`config.mk`:
```
export PLATFORM = ihp-sg13g2
export DESIGN_NAME = cache_l1_wb
export DESIGN_NICKNAME = d
export VERILOG_FILES = /design/src/rtl/cache_l1_wb.sv
export SDC_FILE = /design/constraint.sdc
export NUM_CORES = 1
export LEC_CHECK = 0
export BUFFER_PORTS_ARGS = -buffer_cell sg13g2_buf_2
export CORE_ASPECT_RATIO = 0.5
export CORE_MARGIN = 20
export CORE_UTILIZATION = 50
export CTS_CLUSTER_SIZE = 7
export DETAILED_ROUTE_END_ITERATION = 10
export HOLD_SLACK_MARGIN = 0.15
export PLACE_DENSITY_LB_ADDON = 0.05
export SYNTH_ARGS = -nofsm -noshare
export SYNTH_HDL_FRONTEND = slang
export SYNTH_SLANG_ARGS = --single-unit
```
`constraint.sdc`:
```
create_clock -name i_clock -period 4.8 [get_ports i_clock]
set_input_delay 0.96 -clock i_clock [delete_from_list [all_inputs] [get_ports i_clock]]
set_output_delay 0.96 -clock i_clock [all_outputs]
set_load 0.01 [all_outputs]
```
`src/rtl/cache_l1_wb.sv`:
```
// cache_l1_wb: direct-mapped, write-back, write-allocate L1 cache controller,
// one word per line, sitting between a CPU request port and the next memory level.
// Optional hit/miss statistics are enabled by defining the macro STATS_EN;
// without it o_hit_count/o_miss_count are tied to zero.
//
// state      | meaning
// -----------+-----------------------------------------------------------
// IDLE       | ready for a request
// COMPARE    | tag lookup on the registered request; hits answer here
// WRITEBACK  | evicting a dirty victim line to the next level
// FILL       | fetching the requested word from the next level
// RESPOND    | applying the request to the filled line and answering
module cache_l1_wb #(
    parameter int ADDR_W  = 16,
    parameter int DATA_W  = 16,
    parameter int INDEX_W = 3
) (
    input  logic              i_clock,
    input  logic              i_reset,
    input  logic              i_req_valid,
    input  logic              i_req_write,
    input  logic [ADDR_W-1:0] i_req_addr,
    input  logic [DATA_W-1:0] i_req_wdata,
    output logic              o_req_ready,
    output logic              o_resp_valid,
    output logic [DATA_W-1:0] o_resp_rdata,
    output logic              o_resp_hit,
    output logic              o_mem_req,
    output logic              o_mem_write,
    output logic [ADDR_W-1:0] o_mem_addr,
    output logic [DATA_W-1:0] o_mem_wdata,
    input  logic              i_mem_ack,
    input  logic [DATA_W-1:0] i_mem_rdata,
    output logic [15:0]       o_hit_count,
    output logic [15:0]       o_miss_count
);

    localparam int LINES = 1 << INDEX_W;
    localparam int TAG_W = ADDR_W - INDEX_W;

    localparam logic [2:0] S_IDLE      = 3'd0;
    localparam logic [2:0] S_COMPARE   = 3'd1;
    localparam logic [2:0] S_WRITEBACK = 3'd2;
    localparam logic [2:0] S_FILL      = 3'd3;
    localparam logic [2:0] S_RESPOND   = 3'd4;

    logic [2:0]        r_state;
    logic [ADDR_W-1:0] r_addr;
    logic [DATA_W-1:0] r_wdata;
    logic              r_write;
    logic [LINES-1:0]  r_valid;
    logic [LINES-1:0]  r_dirty;
    logic [TAG_W-1:0]  r_tag  [LINES];
    logic [DATA_W-1:0] r_data [LINES];

    logic              r_resp_valid;
    logic [DATA_W-1:0] r_resp_rdata;
    logic              r_resp_hit;
    logic              r_mem_req;
    logic              r_mem_write;
    logic [ADDR_W-1:0] r_mem_addr;
    logic [DATA_W-1:0] r_mem_wdata;

    logic [INDEX_W-1:0] w_idx;
    logic [TAG_W-1:0]   w_tag;
    logic               w_hit;
    logic               w_mem_done;

    assign w_idx      = r_addr[INDEX_W-1:0];
    assign w_tag      = r_addr[ADDR_W-1:INDEX_W];
    assign w_hit      = r_valid[w_idx] && (r_tag[w_idx] == w_tag);
    // an ack only counts while a transaction is actually outstanding
    assign w_mem_done = i_mem_ack && r_mem_req;

    assign o_req_ready  = (r_state == S_IDLE);
    assign o_resp_valid = r_resp_valid;
    assign o_resp_rdata = r_resp_rdata;
    assign o_resp_hit   = r_resp_hit;
    assign o_mem_req    = r_mem_req;
    assign o_mem_write  = r_mem_write;
    assign o_mem_addr   = r_mem_addr;
    assign o_mem_wdata  = r_mem_wdata;

    // Controller FSM, request capture, line state bits and registered outputs
    always_ff @(posedge i_clock) begin
        if (i_reset) begin
            r_state      <= S_IDLE;
            r_addr       <= '0;
            r_wdata      <= '0;
            r_write      <= 1'b0;
            r_valid      <= '0;
            r_dirty      <= '0;
            r_resp_valid <= 1'b0;
            r_resp_rdata <= '0;
            r_resp_hit   <= 1'b0;
            r_mem_req    <= 1'b0;
            r_mem_write  <= 1'b0;
            r_mem_addr   <= '0;
            r_mem_wdata  <= '0;
        end else begin
            r_resp_valid <= 1'b0;
            case (r_state)
                S_IDLE: begin
                    if (i_req_valid) begin
                        r_addr  <= i_req_addr;
                        r_wdata <= i_req_wdata;
                        r_write <= i_req_write;
                        r_state <= S_COMPARE;
                    end
                end
                S_COMPARE: begin
                    if (w_hit) begin
                        r_resp_valid <= 1'b1;
                        r_resp_hit   <= 1'b1;
                        r_resp_rdata <= r_write ? '0 : r_data[w_idx];
                        if (r_write) begin
                            r_dirty[w_idx] <= 1'b1;
                        end
                        r_state <= S_IDLE;
                    end else if (r_valid[w_idx] && r_dirty[w_idx]) begin
                        r_mem_req   <= 1'b1;
                        r_mem_write <= 1'b1;
                        r_mem_addr  <= {r_tag[w_idx], w_idx};
                        r_mem_wdata <= r_data[w_idx];
                        r_state     <= S_WRITEBACK;
                    end else begin
                        r_mem_req   <= 1'b1;
                        r_mem_write <= 1'b0;
                        r_mem_addr  <= r_addr;
                        r_state     <= S_FILL;
                    end
                end
                S_WRITEBACK: begin
                    // mem_req stays high straight into the fill
                    if (w_mem_done) begin
                        r_mem_write <= 1'b0;
                        r_mem_addr  <= r_addr;
                        r_state     <= S_FILL;
                    end
                end
                S_FILL: begin
                    if (w_mem_done) begin
                        r_mem_req      <= 1'b0;
                        r_valid[w_idx] <= 1'b1;
                        r_dirty[w_idx] <= 1'b0;
                        r_state        <= S_RESPOND;
                    end
                end
                S_RESPOND: begin
                    r_resp_valid   <= 1'b1;
                    r_resp_hit     <= 1'b0;
                    r_resp_rdata   <= r_write ? '0 : r_data[w_idx];
                    r_dirty[w_idx] <= r_write;
                    r_state        <= S_IDLE;
                end
                default: begin
                    r_state <= S_IDLE;
                end
            endcase
        end
    end

    // Tag and data arrays: no reset, validity is tracked by r_valid
    always_ff @(posedge i_clock) begin
        if (!i_reset) begin
            if ((r_state == S_COMPARE) && w_hit && r_write) begin
                r_data[w_idx] <= r_wdata;
            end
            if ((r_state == S_FILL) && w_mem_done) begin
                r_tag[w_idx]  <= w_tag;
                r_data[w_idx] <= i_mem_rdata;
            end
            if ((r_state == S_RESPOND) && r_write) begin
                r_data[w_idx] <= r_wdata;
            end
        end
    end

`ifdef STATS_EN
    logic        w_resp_fire;
    logic        w_resp_is_hit;
    logic [15:0] r_hit_count;
    logic [15:0] r_miss_count;

    assign w_resp_fire   = ((r_state == S_COMPARE) && w_hit) || (r_state == S_RESPOND);
    assign w_resp_is_hit = (r_state == S_COMPARE);

    // Saturating hit/miss counters, one step per response
    always_ff @(posedge i_clock) begin
        if (i_reset) begin
            r_hit_count  <= '0;
            r_miss_count <= '0;
        end else if (w_resp_fire) begin
            if (w_resp_is_hit) begin
                if (r_hit_count != 16'hFFFF) begin
                    r_hit_count <= r_hit_count + 16'd1;
                end
            end else begin
                if (r_miss_count != 16'hFFFF) begin
                    r_miss_count <= r_miss_count + 16'd1;
                end
            end
        end
    end

    assign o_hit_count  = r_hit_count;
    assign o_miss_count = r_miss_count;
`else
    assign o_hit_count  = 16'd0;
    assign o_miss_count = 16'd0;
`endif

endmodule
```
# Word-level counts from Yosys, hierarchy flattened
# Memory sizes are Yosys's and may differ from the RTL's. A register that Yosys moved wholly into a read port is not among the register bits.
# Index checks and enable logic that the tools add are counted.
dict set report totals {
  register_bits 104
  latchBits 0
  ram_bits 232
  mem_bits_ro 0
  in_bits 53
  out_inout_bits 85
  word_cells 105
  mem_count 2
}
dict set report op_classes {
  add_sub_neg 0
  n_mul 0
  div 0
  n_lt_le_gt_ge 2
  eq_ne 11
  n_shift 0
  n_mux 49
  bitwise_logic 7
  n_reduce_logical 21
}
# memory words word_bits read_ports rd_ports_with_merged_regs write_ports line_no
set mem_list {}
lappend mem_list {r_data 8 16 1 1 1 54} ;# logic [DATA_W-1:0] r_data [LINES];
lappend mem_list {r_tag 8 13 1 1 1 53} ;# logic [TAG_W-1:0] r_tag [LINES];
# cell n
set op_table {}
lappend op_table {{$mux 16} 7}
lappend op_table {{$pmux 16 s2} 2}
lappend op_table {{$mux 8} 3}
lappend op_table {{$pmux 8 s3} 1}
lappend op_table {{$mux 3} 7}
lappend op_table {{$mux 1} 19}
lappend op_table {{$or 8x8->8} 2}
lappend op_table {{$eq 13x13->1} 1}
lappend op_table {{$ne 2x2->1 const B} 6}
lappend op_table {{$pmux 3 s4} 1}
lappend op_table {{$reduce_and 3->1} 4}
lappend op_table {{$and 8x8->8} 1}
lappend op_table {{$bwmux 8} 1}
lappend op_table {{$logic_and 1x1->1} 8}
lappend op_table {{$not 8->8} 1}
lappend op_table {{$pmux 1 s2} 4}
lappend op_table {{$bmux 1 s3} 2}
lappend op_table {{$eq 3x2->1 const B} 2}
lappend op_table {{$reduce_and 2->1} 3}
lappend op_table {{$reduce_bool 2->1} 3}
lappend op_table {{$lt 3x4->1 const B} 1}
lappend op_table {{$reduce_and 4->1} 1}
lappend op_table {{$demux 1 s3} 1}
lappend op_table {{$eq 3x1->1 const B} 1}
lappend op_table {{other kinds (7)} 8}

# Logic depth before layout (Yosys ltp)
# Gate-level depths: netlist (run 1).
dict set report depth {
  word_depth 10
  ltp_mapped 14
  ltp_nobuf 7
}

# Worst setup path after synthesis (run 1)
# No wires, ideal clock.
dict set report synth_path {
  path_type {in2reg}
  from {in i_mem_ack}
  to {mem r_data[2][10]}
  setup_ps 125
  arrival_time_ps 2179
  required_ps 4675
  setup_slack_ps 2496
  path_stages 11
  path_buffers 4
  path_cell_list {and2_1 -> buf_1 -> and3_1 -> nand2_1 -> buf_2 -> inv_1 -> buf_2 -> mux2_1 -> buf_2 -> nor2_1 -> a22oi_1}
}
dict set report synth_via {
  elab_chain_cells 7
  word_cells_on_any_way 9
  cone_classes {mux: 5; bitwise: 2; reduce/logical: 2}
}
# element line_no
set synth_lines {}
lappend synth_lines {{from (decl)} 32} ;# input logic i_mem_ack,
lappend synth_lines {{$logic_and 1x1->1 *} 73} ;# assign w_mem_done = i_mem_ack && r_mem_req;
lappend synth_lines {{$logic_and 1x1->1 *} 169} ;# if ((r_state == S_FILL) && w_mem_done) begin
lappend synth_lines {{$mux 1 *} 169}
lappend synth_lines {{$mux 1 *} 165} ;# if (!i_reset) begin
lappend synth_lines {{$mux 1 (implied by the code) *} 171} ;# r_data[w_idx] <= i_mem_rdata;
lappend synth_lines {{$mux 16 (no line) or $or 1x1->1 (tied branches) (2 in series)} -}
lappend synth_lines {{to (decl)} 54}
# Mark *: on every way between the ends. The rest lies on a longest branch, timed or not.

==> reports/metrics.csv, run 1 <==
stage,metric,value,unit
power_and_ir_drop,Int Power,6.206,mW
drt,"antenna viol nets, final",0,
clock_tree,CTS root buf,buf_16,
yosys,Mean Syn Cell Area,19.44,µm²
floorplanning,initial core utilization,50.96,%
setup_path,CP Cell Sequence,buf_1 > buf_1 > mux2_1 > mux4_1 > xor2_1 > nor4_2 > nand4_1 > o21ai_1 > buf_2 > buf_1 > buf_1 > a22oi_1,
floorplanning,Die Ht,216.9,µm
clock_tree,clock sink count,339,
yosys,"Seq/Total Area, Yosys",53.06,%
drt,drt total wl,65.76,mm
sta,"Setup violations, final",0,
setup_path,critical path class,flop to flop,
setup_path,Most common cell on crit path,buf_1,
setup_path,crit end category,flop,
clock_tree,latest clock arrival within the worst-skew pair,290,ps
floorplanning,CORE AREA,61430,µm²
placed_design,Final HPWL DP,50.73,mm
sta,RSZ-0062 raised after global routing,false,
finish,Final nets,2172,
power_and_ir_drop,Cell Pwr Density,203.2,nW/µm²
sta,Worst slew margin,69.44,%
yosys,"Distinct cells, synth",34,
power_and_ir_drop,VDD IR max,0.003107,V
drt,Via-to-Cell Ratio,5.952,
sta,clk_skew,8.188,ps
setup_path,Critical Path RT,4950,ps
sta,Worst-Margin Slew,766.2,ps
clock_tree,CTS tree,built,
sta,Final Max Slew Viols,0,
power_and_ir_drop,Leak,1742,nW
hold_path,worst min-delay path class,flop to flop,
setup_path,Worst EP arrival,3710,ps
clock_tree,Post-CTS Hold Buffers,0,
floorplanning,Top Ports,138,
drt,drt first pass iters,5,
setup_path,Worst R2R Path Depth,12,
setup_path,Worst setup SP type,flop,
setup_path,Worst path slowest cell,o21ai_1,
global_routing,initial antenna violation count,0,
finish,n_diodes,0,
drt,1st-iter DRT viols,469,
sta,fin crit share,74.29,%
sta,fin crit period,3566,ps
sta,post-route setup TNS,0,ps
hold_path,hold-critical path depth,2,
hold_path,hold_sp,o_mem_addr[9],
placed_design,Final Wtd Congestion,0.4654,
drt,DRC,0,
status,status,completed,
finish,Layout area overhead,18.90,%
setup_path,register-to-register setup slack,1230,ps
clock_tree,cts bufs inserted,58,
placed_design,dpl ws,1189,ps
hold_path,hold endpoint,o_mem_addr[9],
clock_tree,Clock Path Buffers,3,
power_and_ir_drop,fraction of power spent switching nets,17.90,%
power_and_ir_drop,combinational share of power,8.7,%
sta,Max Freq,280.4,MHz
power_and_ir_drop,Tot Pwr,7.562,mW
floorplanning,tap cells,0,
drt,routed len/inst,30.94,µm
yosys,Yosys Warn Count,1,
clock_tree,"Setup Fix Bufs, Post-CTS",0,
setup_path,Crit path largest cell delay,590,ps
finish,FILL cells,3078,
global_routing,largest net degree at the start of global routing,9,
sta,Final Hold Vio Count,0,
finish,multi-input logic area,12600,µm²
global_routing,vias in the first global route,13490,
floorplanning,Rows,46,
finish,share of layout cells above drive strength 1,8.659,%
global_routing,GRT Util Overall,9.936,%
sta,PnR worst setup slack,1234,ps
yosys,Netlist Area Pre-Place,31300,µm²
finish,"Core Util, Final",60.59,%
clock_tree,CTS H-tree lvls,3,
power_and_ir_drop,Seq pwr share,53.1,%
power_and_ir_drop,clock power share,38.2,%
drt,via count,12650,
global_routing,first-pass GRT wire length,100.8,mm
finish,"commonest non-fill, non-tap cells in the layout","339 x dfrbpq_1, 339 x tiehi, 288 x nor2_1",
floorplanning,Die Footprint,85430,µm²
clock_tree,Clock transition at path regs,30,ps
sta,worst hold slack,293.4,ps
placed_design,I/O Buffers,105,
global_routing,grt total ovfl,0,
setup_path,CP max FO,8,
run,Max-cap violations,0,
yosys,Cells after Synth,1610,
power_and_ir_drop,net load switching power,1.354,mW
yosys,#FFs+latches synth,339,
finish,Storage cell area,16610,µm²
sta,max-fanout violation count,0,
clock_tree,cts repair resizes,0,
setup_path,FF-to-FF End,r_data[2][7],
floorplanning,Die X,393.8,µm
-- through the flow --
step	instances	instance area, µm²
floorplan	1979	33980
global placement	2059	34260
detailed placement	2059	34260
CTS	2125	37220
global route	2125	37220
finish	2125	37220
-- critical path, delay by kind of cell, from the launching register on --
family                 cells  cell delay, ps
buffers and inverters      5            1130
AND/OR/NAND/NOR            2             770
AO/OA/AOI/OAI              2             690
multiplexers               2             450
flip-flops                 1             270
XOR/XNOR                   1             120
-- cell type report --
cell class	instances	share of cell area [%]
sequential	339	44.62
multi-input combinational	1046	33.86
clock buffer	65	7.922
tie	371	7.234
timing repair buffer	283	6.045
inverter	20	0.2925
clock inverter	1	0.02925
-- flip-flops by register name, indices dropped and copies added (netlist names), named ones only --
name          count
r_valid           8
r_state           3
o_resp_hit        1
r_addr           16
o_mem_wdata      16
r_data          128
r_write           1
r_dirty           8
o_mem_addr       16
r_tag           104
o_mem_req         1
o_mem_write       1
r_wdata          16
o_resp_valid      1
o_resp_rdata     16
-- power groups by stage --
| stage | Combinational [mW] | Clock [mW] | Sequential [mW] |
|---|---|---|---|
| detailed placement | 0.654 | 0 | 4.05 |
| floorplan | 0.489 | 0 | 4.02 |
| finish | 0.660 | 2.88 | 4.02 |
| CTS | 0.656 | 2.91 | 4.02 |
| global route | 0.726 | 3.01 | 4.03 |
| global placement | 0.640 | 0 | 4.04 |
-- kinds of logic after synthesis --
group / count (synthesis) / share of synthesized area [%]
AOI/OAI and AO/OA: 273 / 8.843
muxes: 241 / 17.22
xor gates and xnor gates: 14 / 0.6493
DFF: 339 / 53.06
buffers and inverters: 223 / 6.644
other: 2 / 0.04638
and+or+nand+nor: 518 / 13.53
-- how the worst max path moves through the flow --
stage                         end  cells past startpoint
floorplan           r_data[2][10]                     11
global placement     r_data[2][4]                     12
CTS                  r_data[6][7]                     12
global route         r_data[2][7]                     12
detailed placement   r_data[6][7]                     12
finish               r_data[2][7]                     12
-- Yosys cell counts --
cell type    n  share of area [%]
buf_16       1               0.14
mux2_1     190                 11
a21oi_1    107                3.1
tiehi        1              0.023
a21o_1       7               0.28
nor4_2       3               0.21
and4_1       1              0.046
nor3_2       7               0.37
or2_1        7               0.20
dfrbpq_1   339                 53
inv_1       20               0.35
and2_1       4               0.12
xnor2_1      1              0.046
nand2_1     85                2.0
and3_1      18               0.73
mux4_1      51                6.2
nand2b_1     3              0.087
nor2_1     288                6.7
a22oi_1    131                4.5
buf_1      141                3.3
nand4_1      4               0.14
or3_1        7               0.28
a221oi_1     6               0.28
nand3b_1     5               0.20
nor2b_1     40                1.2
nor3_1      36                1.0
tielo        1              0.023
buf_4       16               0.74
buf_8       18                1.4
nand3_1      9               0.26
xor2_1      13               0.60
o21ai_1     22               0.64
buf_2       27               0.78
nor4_1       1              0.035
-- layer usage --
layer / wire length [µm] / track usage [%] / vias up / share of wire (%)
Metal3: 29000 / 16.17 / 221 / 44
Metal5: 0 / 0 / - / 0
Metal1: - / - / 6555 / -
Metal2: 35550 / 24.30 / 5871 / 54
Metal4: 1195 / 0.06864 / 0 / 1.8
(Power assumes the default switching activity.)
==> inputs of run 2 (changes only) <==
Clock period 4.8 ns to 2.9 ns, I/O delays scaled along.
==> run 2 against run 1 <==
Against the previous run: hold slack improved by 1.0 ps; via count rose by 0.35%; count of clock-buffer cells in the layout did not move; sequential power rose by 66%; total power rose by 66%; non-clock buffer count rose by 26; largest cell class unchanged.
==> reports/metrics.csv, run 2 (synthesis gave the netlist of run 1 again) <==
stage,metric,value,unit,change
status,status,completed,,
clock_tree,CTS root buf,buf_16,,
drt,drt first pass iters,4,,-1
finish,share of layout cells above drive strength 1,9.437,%,+0.78 points
finish,largest registers,"r_data: 128 flops, r_tag: 104 flops",,
drt,routed len/inst,30.67,µm,-0.87%
clock_tree,Clock transition at path regs,20,ps,about the same
sta,Final Max Slew Viols,0,,unchanged
sta,post-route setup TNS,0,ps,unchanged
floorplanning,CORE AREA,61430,µm²,unchanged
drt,drt total wl,65.98,mm,+0.34%
power_and_ir_drop,Cell Pwr Density,334.2,nW/µm²,+64%
setup_path,critical path class,flop to flop,,
floorplanning,Rows,46,,unchanged
finish,Biggest register,r_data,,
placed_design,Final HPWL DP,51.35,mm,+1.2%
finish,n_diodes,0,,unchanged
global_routing,vias in the first global route,13540,,+0.39%
clock_tree,CTS H-tree lvls,3,,unchanged
hold_path,worst min-delay path class,flop to flop,,
global_routing,GRT Util Overall,9.926,%,about the same
finish,Layout area overhead,19.85,%,
clock_tree,Post-CTS Hold Buffers,0,,unchanged
finish,max reg flops,128,,unchanged
power_and_ir_drop,VDD IR max,0.005293,V,+70%
sta,max-fanout violation count,0,,unchanged
setup_path,Worst setup SP type,flop,,
floorplanning,tap cells,0,,unchanged
placed_design,I/O Buffers,105,,unchanged
hold_path,hold_sp,o_mem_wdata[13],,
sta,fin crit share,90.34,%,+16 points
sta,"Setup violations, final",0,,unchanged
drt,DRC,0,,unchanged
power_and_ir_drop,Tot Pwr,12.54,mW,+66%
setup_path,crit end category,flop,,
sta,Final Hold Vio Count,0,,unchanged
sta,RSZ-0062 raised after global routing,false,,
drt,via count,12690,,+0.35%
sta,Max Freq,381.7,MHz,+36%
setup_path,Worst EP arrival,2760,ps,-950 ps
setup_path,FF-to-FF End,r_data[4][6],,
clock_tree,"Setup Fix Bufs, Post-CTS",0,,unchanged
finish,"commonest non-fill, non-tap cells in the layout","339 x dfrbpq_1, 339 x tiehi, 288 x nor2_1",,
setup_path,register-to-register setup slack,280,ps,-950 ps
clock_tree,latest clock arrival within the worst-skew pair,290,ps,about the same
floorplanning,Die Ht,216.9,µm,unchanged
drt,Via-to-Cell Ratio,5.900,,-0.87%
floorplanning,initial core utilization,50.96,%,unchanged
placed_design,Final Wtd Congestion,0.4679,,+0.54%
clock_tree,CTS tree,built,,
global_routing,initial antenna violation count,0,,unchanged
finish,FILL cells,3116,,+1.2%
global_routing,grt total ovfl,0,,unchanged
clock_tree,cts bufs inserted,58,,unchanged
hold_path,hold endpoint,o_mem_wdata[13],,
sta,Worst slew margin,70.40,%,+0.96 points
drt,"antenna viol nets, final",0,,unchanged
hold_path,hold-critical path depth,2,,unchanged
finish,multi-input logic area,12600,µm²,unchanged
floorplanning,Die X,393.8,µm,unchanged
floorplanning,Die Footprint,85430,µm²,unchanged
drt,1st-iter DRT viols,506,,+7.9%
clock_tree,cts repair resizes,0,,unchanged
clock_tree,clock sink count,339,,unchanged
global_routing,first-pass GRT wire length,100.5,mm,-0.30%
sta,Worst-Margin Slew,742.2,ps,-24.05 ps
floorplanning,Top Ports,138,,unchanged
run,Max-cap violations,0,,unchanged
setup_path,Critical Path RT,3040,ps,-1910 ps
sta,fin crit period,2620,ps,-945.7 ps
finish,Storage cell area,16610,µm²,unchanged
sta,clk_skew,9.479,ps,+1.291 ps
clock_tree,Clock Path Buffers,3,,unchanged
setup_path,Worst R2R Path Depth,10,,-2
sta,worst hold slack,294.4,ps,+1.029 ps
power_and_ir_drop,Leak,1716,nW,-1.5%
finish,Final nets,2198,,+1.2%
global_routing,largest net degree at the start of global routing,9,,unchanged
setup_path,CP max FO,8,,unchanged
[run 2: worst max-delay path by stage]
stage	startpoint	to	depth (start not counted)
global placement	flop	r_data[3][10]	10
global route	flop	r_data[4][6]	10
floorplan	i_mem_ack	r_data[2][10]	11
finish	flop	r_data[4][6]	10
detailed placement	flop	r_data[4][6]	11
CTS	flop	r_data[4][6]	10
[run 2: area by class of cell]
type	count	area share, %
multi-input combinational	1046	33.59
inverter	20	0.2902
sequential	339	44.27
clock inverter	1	0.02902
timing repair buffer	309	6.790
clock buffer	65	7.859
tie	371	7.177
[run 2: where the power goes]
| group | total (mW) | internal (mW) | switching (mW) |
|---|---|---|---|
| registers | 6.66 | 6.55 | 0.107 |
| clock network | 4.78 | 3.25 | 1.52 |
| logic | 1.10 | 0.474 | 0.627 |
| total | 12.5 | 10.3 | 2.26 |
[run 2: per-layer routing]
| layer | wire length [µm] | share of wire [%] | vias to the layer above | track usage, % |
|---|---|---|---|---|
| Metal1 | - | - | 6610 | - |
| Metal2 | 35940 | 54 | 5913 | 24.32 |
| Metal3 | 29000 | 44 | 168 | 16.17 |
| Metal4 | 1036 | 1.6 | 0 | 0 |
| Metal5 | 0 | 0 | - | 0 |
[run 2: worst max-delay path: stages (launching register included)]
cell      delay, ps
dfrbpq_1        380
buf_1           220
mux2_1          200
mux4_1          220
xor2_1          120
nor4_2          320
nand4_1         210
buf_1           220
or3_1           250
buf_1           190
a22oi_1         130
[run 2: through the flow]
stage	utilization (%)	cells	worst slack [ps]	cell area (µm²)
final	61.07	2151	280.0	37520
after global routing	61.07	2151	41.12	37520
after floorplan	-	1979	976.1	33980
after CTS	61.07	2151	282.7	37520
after detailed placement	56.26	2085	308.4	34560
after global placement	56.26	2085	379.4	34560
==> inputs of run 3 (changes only) <==
Settings changed: ABC_AREA set to 1, CELL_PAD_IN_SITES_DETAIL_PLACEMENT set to 0, CELL_PAD_IN_SITES_GLOBAL_PLACEMENT set to 1, CORE_UTILIZATION 50 to 44.
==> run 3 against run 2 <==
Against the previous run: sequential power rose by 3.6%; highest routed layer unchanged; critical path type unchanged; clock skew fell by 1.1 ps; critical endpoint is now r_data[5][12]; combinational power rose by 120%.
==> reports/metrics.csv, run 3 <==
stage,metric,value,unit,change
drt,drt first pass iters,4,,unchanged
floorplanning,Die Ht,235.7,µm,+8.6%
yosys,#FFs+latches synth,339,,unchanged
power_and_ir_drop,Leak,2467,nW,+44%
sta,worst hold slack,282.3,ps,-12.06 ps
clock_tree,Clock Path Buffers,3,,unchanged
yosys,xor/xnor share of the synthesized area,0.08618,%,-0.56 points
placed_design,Final HPWL DP,52.31,mm,+1.9%
global_routing,initial antenna violation count,0,,unchanged
finish,"commonest non-fill, non-tap cells in the layout","339 x dfrbpq_1, 339 x tiehi, 317 x nand2_1",,
finish,largest registers,"r_data: 128 flops, r_tag: 104 flops",,
yosys,"Seq/Total Area, Yosys",49.30,%,-3.8 points
yosys,Netlist Area Pre-Place,33690,µm²,+7.6%
global_routing,vias in the first global route,15170,,+12%
sta,RSZ-0062 raised after global routing,false,,
clock_tree,CTS root buf,buf_16,,
clock_tree,cts repair resizes,0,,unchanged
global_routing,grt total ovfl,0,,unchanged
clock_tree,clock sink count,339,,unchanged
sta,Worst slew margin,67.34,%,-3.1 points
sta,Final Max Slew Viols,0,,unchanged
run,Max-cap violations,0,,unchanged
setup_path,FF-to-FF End,r_data[5][12],,
hold_path,hold endpoint,r_data[2][8],,
sta,fin crit share,87.73,%,-2.6 points
yosys,Simple-Gate Fraction of Synth Area,28.10,%,+15 points
clock_tree,Post-CTS Hold Buffers,0,,unchanged
finish,share of layout cells above drive strength 1,16.43,%,+7.0 points
clock_tree,CTS tree,built,,
drt,"antenna viol nets, final",0,,unchanged
sta,clk_skew,8.428,ps,-1.051 ps
drt,Via-to-Cell Ratio,5.294,,-10%
sta,Worst-Margin Slew,818.8,ps,+76.64 ps
sta,"Setup violations, final",0,,unchanged
yosys,"Distinct cells, synth",32,,-5.9%
clock_tree,CTS H-tree lvls,3,,unchanged
setup_path,Critical Path RT,3060,ps,+20 ps
yosys,"count leader, synth",dfrbpq_1,,
floorplanning,tap cells,0,,unchanged
global_routing,GRT Util Overall,8.692,%,-1.2 points
global_routing,first-pass GRT wire length,104.6,mm,+4.1%
yosys,Mean Syn Cell Area,15.70,µm²,-19%
floorplanning,CORE AREA,75320,µm²,+23%
finish,Layout area overhead,15.01,%,
finish,max reg flops,128,,unchanged
drt,Metal3 wire len,30.25,mm,+4.3%
clock_tree,latest clock arrival within the worst-skew pair,280,ps,about the same
sta,fin crit period,2544,ps,-75.91 ps
power_and_ir_drop,VDD IR max,0.01705,V,+220%
sta,post-route setup TNS,0,ps,unchanged
floorplanning,Die X,431.3,µm,+9.5%
floorplanning,Die Footprint,101600,µm²,+19%
setup_path,Worst setup SP type,flop,,
setup_path,register-to-register setup slack,360,ps,+80 ps
clock_tree,"Setup Fix Bufs, Post-CTS",0,,unchanged
placed_design,I/O Buffers,105,,unchanged
finish,Final nets,2744,,+25%
yosys,mux share of post-synthesis cell area,0,%,-17 points
floorplanning,Rows,51,,+11%
yosys,Compound-Gate Fraction of Synth Area,10.67,%,+1.8 points
sta,Max Freq,393.1,MHz,+3.0%
hold_path,hold_sp,r_data[2][8],,
setup_path,CP max FO,8,,unchanged
hold_path,worst min-delay path class,flop to flop,,
status,status,completed,,
yosys,Cells after Synth,2145,,+33%
placed_design,Final Wtd Congestion,0.4547,,-2.8%
yosys,post-synth top area share,49.30,%,-3.8 points
yosys,leading area contributor after synthesis,dfrbpq_1,,
yosys,Yosys Warn Count,1,,unchanged
drt,Metal2 wire length,36.12,mm,+0.50%
drt,routed wl Metal4,1.142,mm,+10%
sta,Final Hold Vio Count,0,,unchanged
finish,Biggest register,r_data,,
drt,uppermost layer routed,Metal4,,
drt,drt total wl,67.52,mm,+2.3%
floorplanning,Top Ports,138,,unchanged
drt,1st-iter DRT viols,564,,+11%
sta,max-fanout violation count,0,,unchanged
drt,DRC,0,,unchanged
setup_path,Worst R2R Path Depth,21,,+11
setup_path,crit end category,flop,,
setup_path,Worst EP arrival,2710,ps,-50 ps
yosys,most frequent cells after synthesis,"339 x dfrbpq_1, 317 x nand2_1, 229 x o21ai_1",,
clock_tree,cts bufs inserted,58,,unchanged
hold_path,hold-critical path depth,2,,unchanged
drt,routed len/inst,25.03,µm,-18%
clock_tree,Clock transition at path regs,20,ps,about the same
yosys,top_reg_cell synth,dfrbpq_1,,
drt,via count,14280,,+13%
power_and_ir_drop,Cell Pwr Density,364.0,nW/µm²,+8.9%
yosys,leading post-synthesis cells by cell area,"dfrbpq_1 49%, nand2_1 6.8%, nand2_2 6.6%",,
global_routing,largest net degree at the start of global routing,9,,unchanged
finish,n_diodes,0,,unchanged
setup_path,critical path class,flop to flop,,
floorplanning,initial core utilization,44.72,%,-6.2 points
yosys,combinational family with the most area after synthesis,simple AND/OR/NAND/NOR gates,,
[run 3: changes by cell type in the layout (fill, tap and decap cells not counted), sizes merged, moves of 52 or more]
cell,delta
nor2,-106
mux2,-190
inv,+100
nand2b,+89
nand3,+219
a21oi,+52
nand2,+435
a22oi,-127
o21ai,+207
[run 3: report_power, final]
| part | internal, mW | switching, mW | total, mW |
|---|---|---|---|
| Sequential | 6.76 | 0.133 | 6.90 |
| Clock | 3.25 | 1.54 | 4.79 |
| Combinational | 0.738 | 1.67 | 2.41 |
[run 3: worst max-delay path by stage]
| stage | start | end | slack (ps) | depth (start not counted) |
|---|---|---|---|---|
| CTS | flop | r_data[1][9] | 290 | 19 |
| detailed placement | flop | r_data[5][12] | 300 | 19 |
| finish | flop | r_data[5][12] | 360 | 21 |
| global placement | flop | r_data[2][8] | 480 | 17 |
| global route | flop | r_data[1][9] | 50 | 20 |
| floorplan | flop | r_data[0][10] | 1270 | 21 |
[run 3: stage by stage]
stage	setup slack, ps	area (µm²)	util [%]	total power, mW	instances
global route	47.81	38740	51.44	14.72	2697
global placement	478.2	35780	47.50	9.386	2630
finish	355.9	38740	51.44	14.10	2697
CTS	285.2	38740	51.44	14.21	2697
floorplan	1272	36360	-	8.788	2514
detailed placement	304.9	35780	47.51	9.387	2631
[run 3: worst max-delay path, cell delays in order, from the launching register on]
cell and delay [ps]:
dfrbpq_1 300, buf_1 200, buf_1 190, buf_1 120, a21oi_1 60, nand2_1 40, nand3_1 110, nand3_1 120
nand2_2 70, nor2_2 60, nand2_2 50, nor2b_2 50, nand2_2 100, nand2_2 60, nand2_2 50, nand2_2 100
buf_8 120, buf_8 70, buf_1 150, buf_1 200, nand3_1 130, nand2_2 60
[run 3: layout make-up]
| class | count | area (µm²) |
|---|---|---|
| repair buffers | 334 | 2665 |
| clock inverters | 1 | 10.89 |
| inverters | 120 | 729.4 |
| multi-input cells | 1467 | 13090 |
| flip-flops and latches | 339 | 16610 |
| fillers | 4459 | 36580 |
| tie cells | 371 | 2693 |
| clock buffers | 65 | 2948 |
[run 3: logic make-up after synthesis]
kind of cell,count (synthesis)
AOI/OAI and AO/OA,393
xor gates and xnor gates,2
buffers and inverters,337
DFF,339
other,2
and+or+nand+nor,1072
[run 3: metal layers]
| layer | GRT usage, % | up-vias |
|---|---|---|
| Metal1 | - | 7891 |
| Metal2 | 20.75 | 6257 |
| Metal3 | 14.56 | 130 |
| Metal4 | 0.06674 | 0 |
| Metal5 | 0 | - |
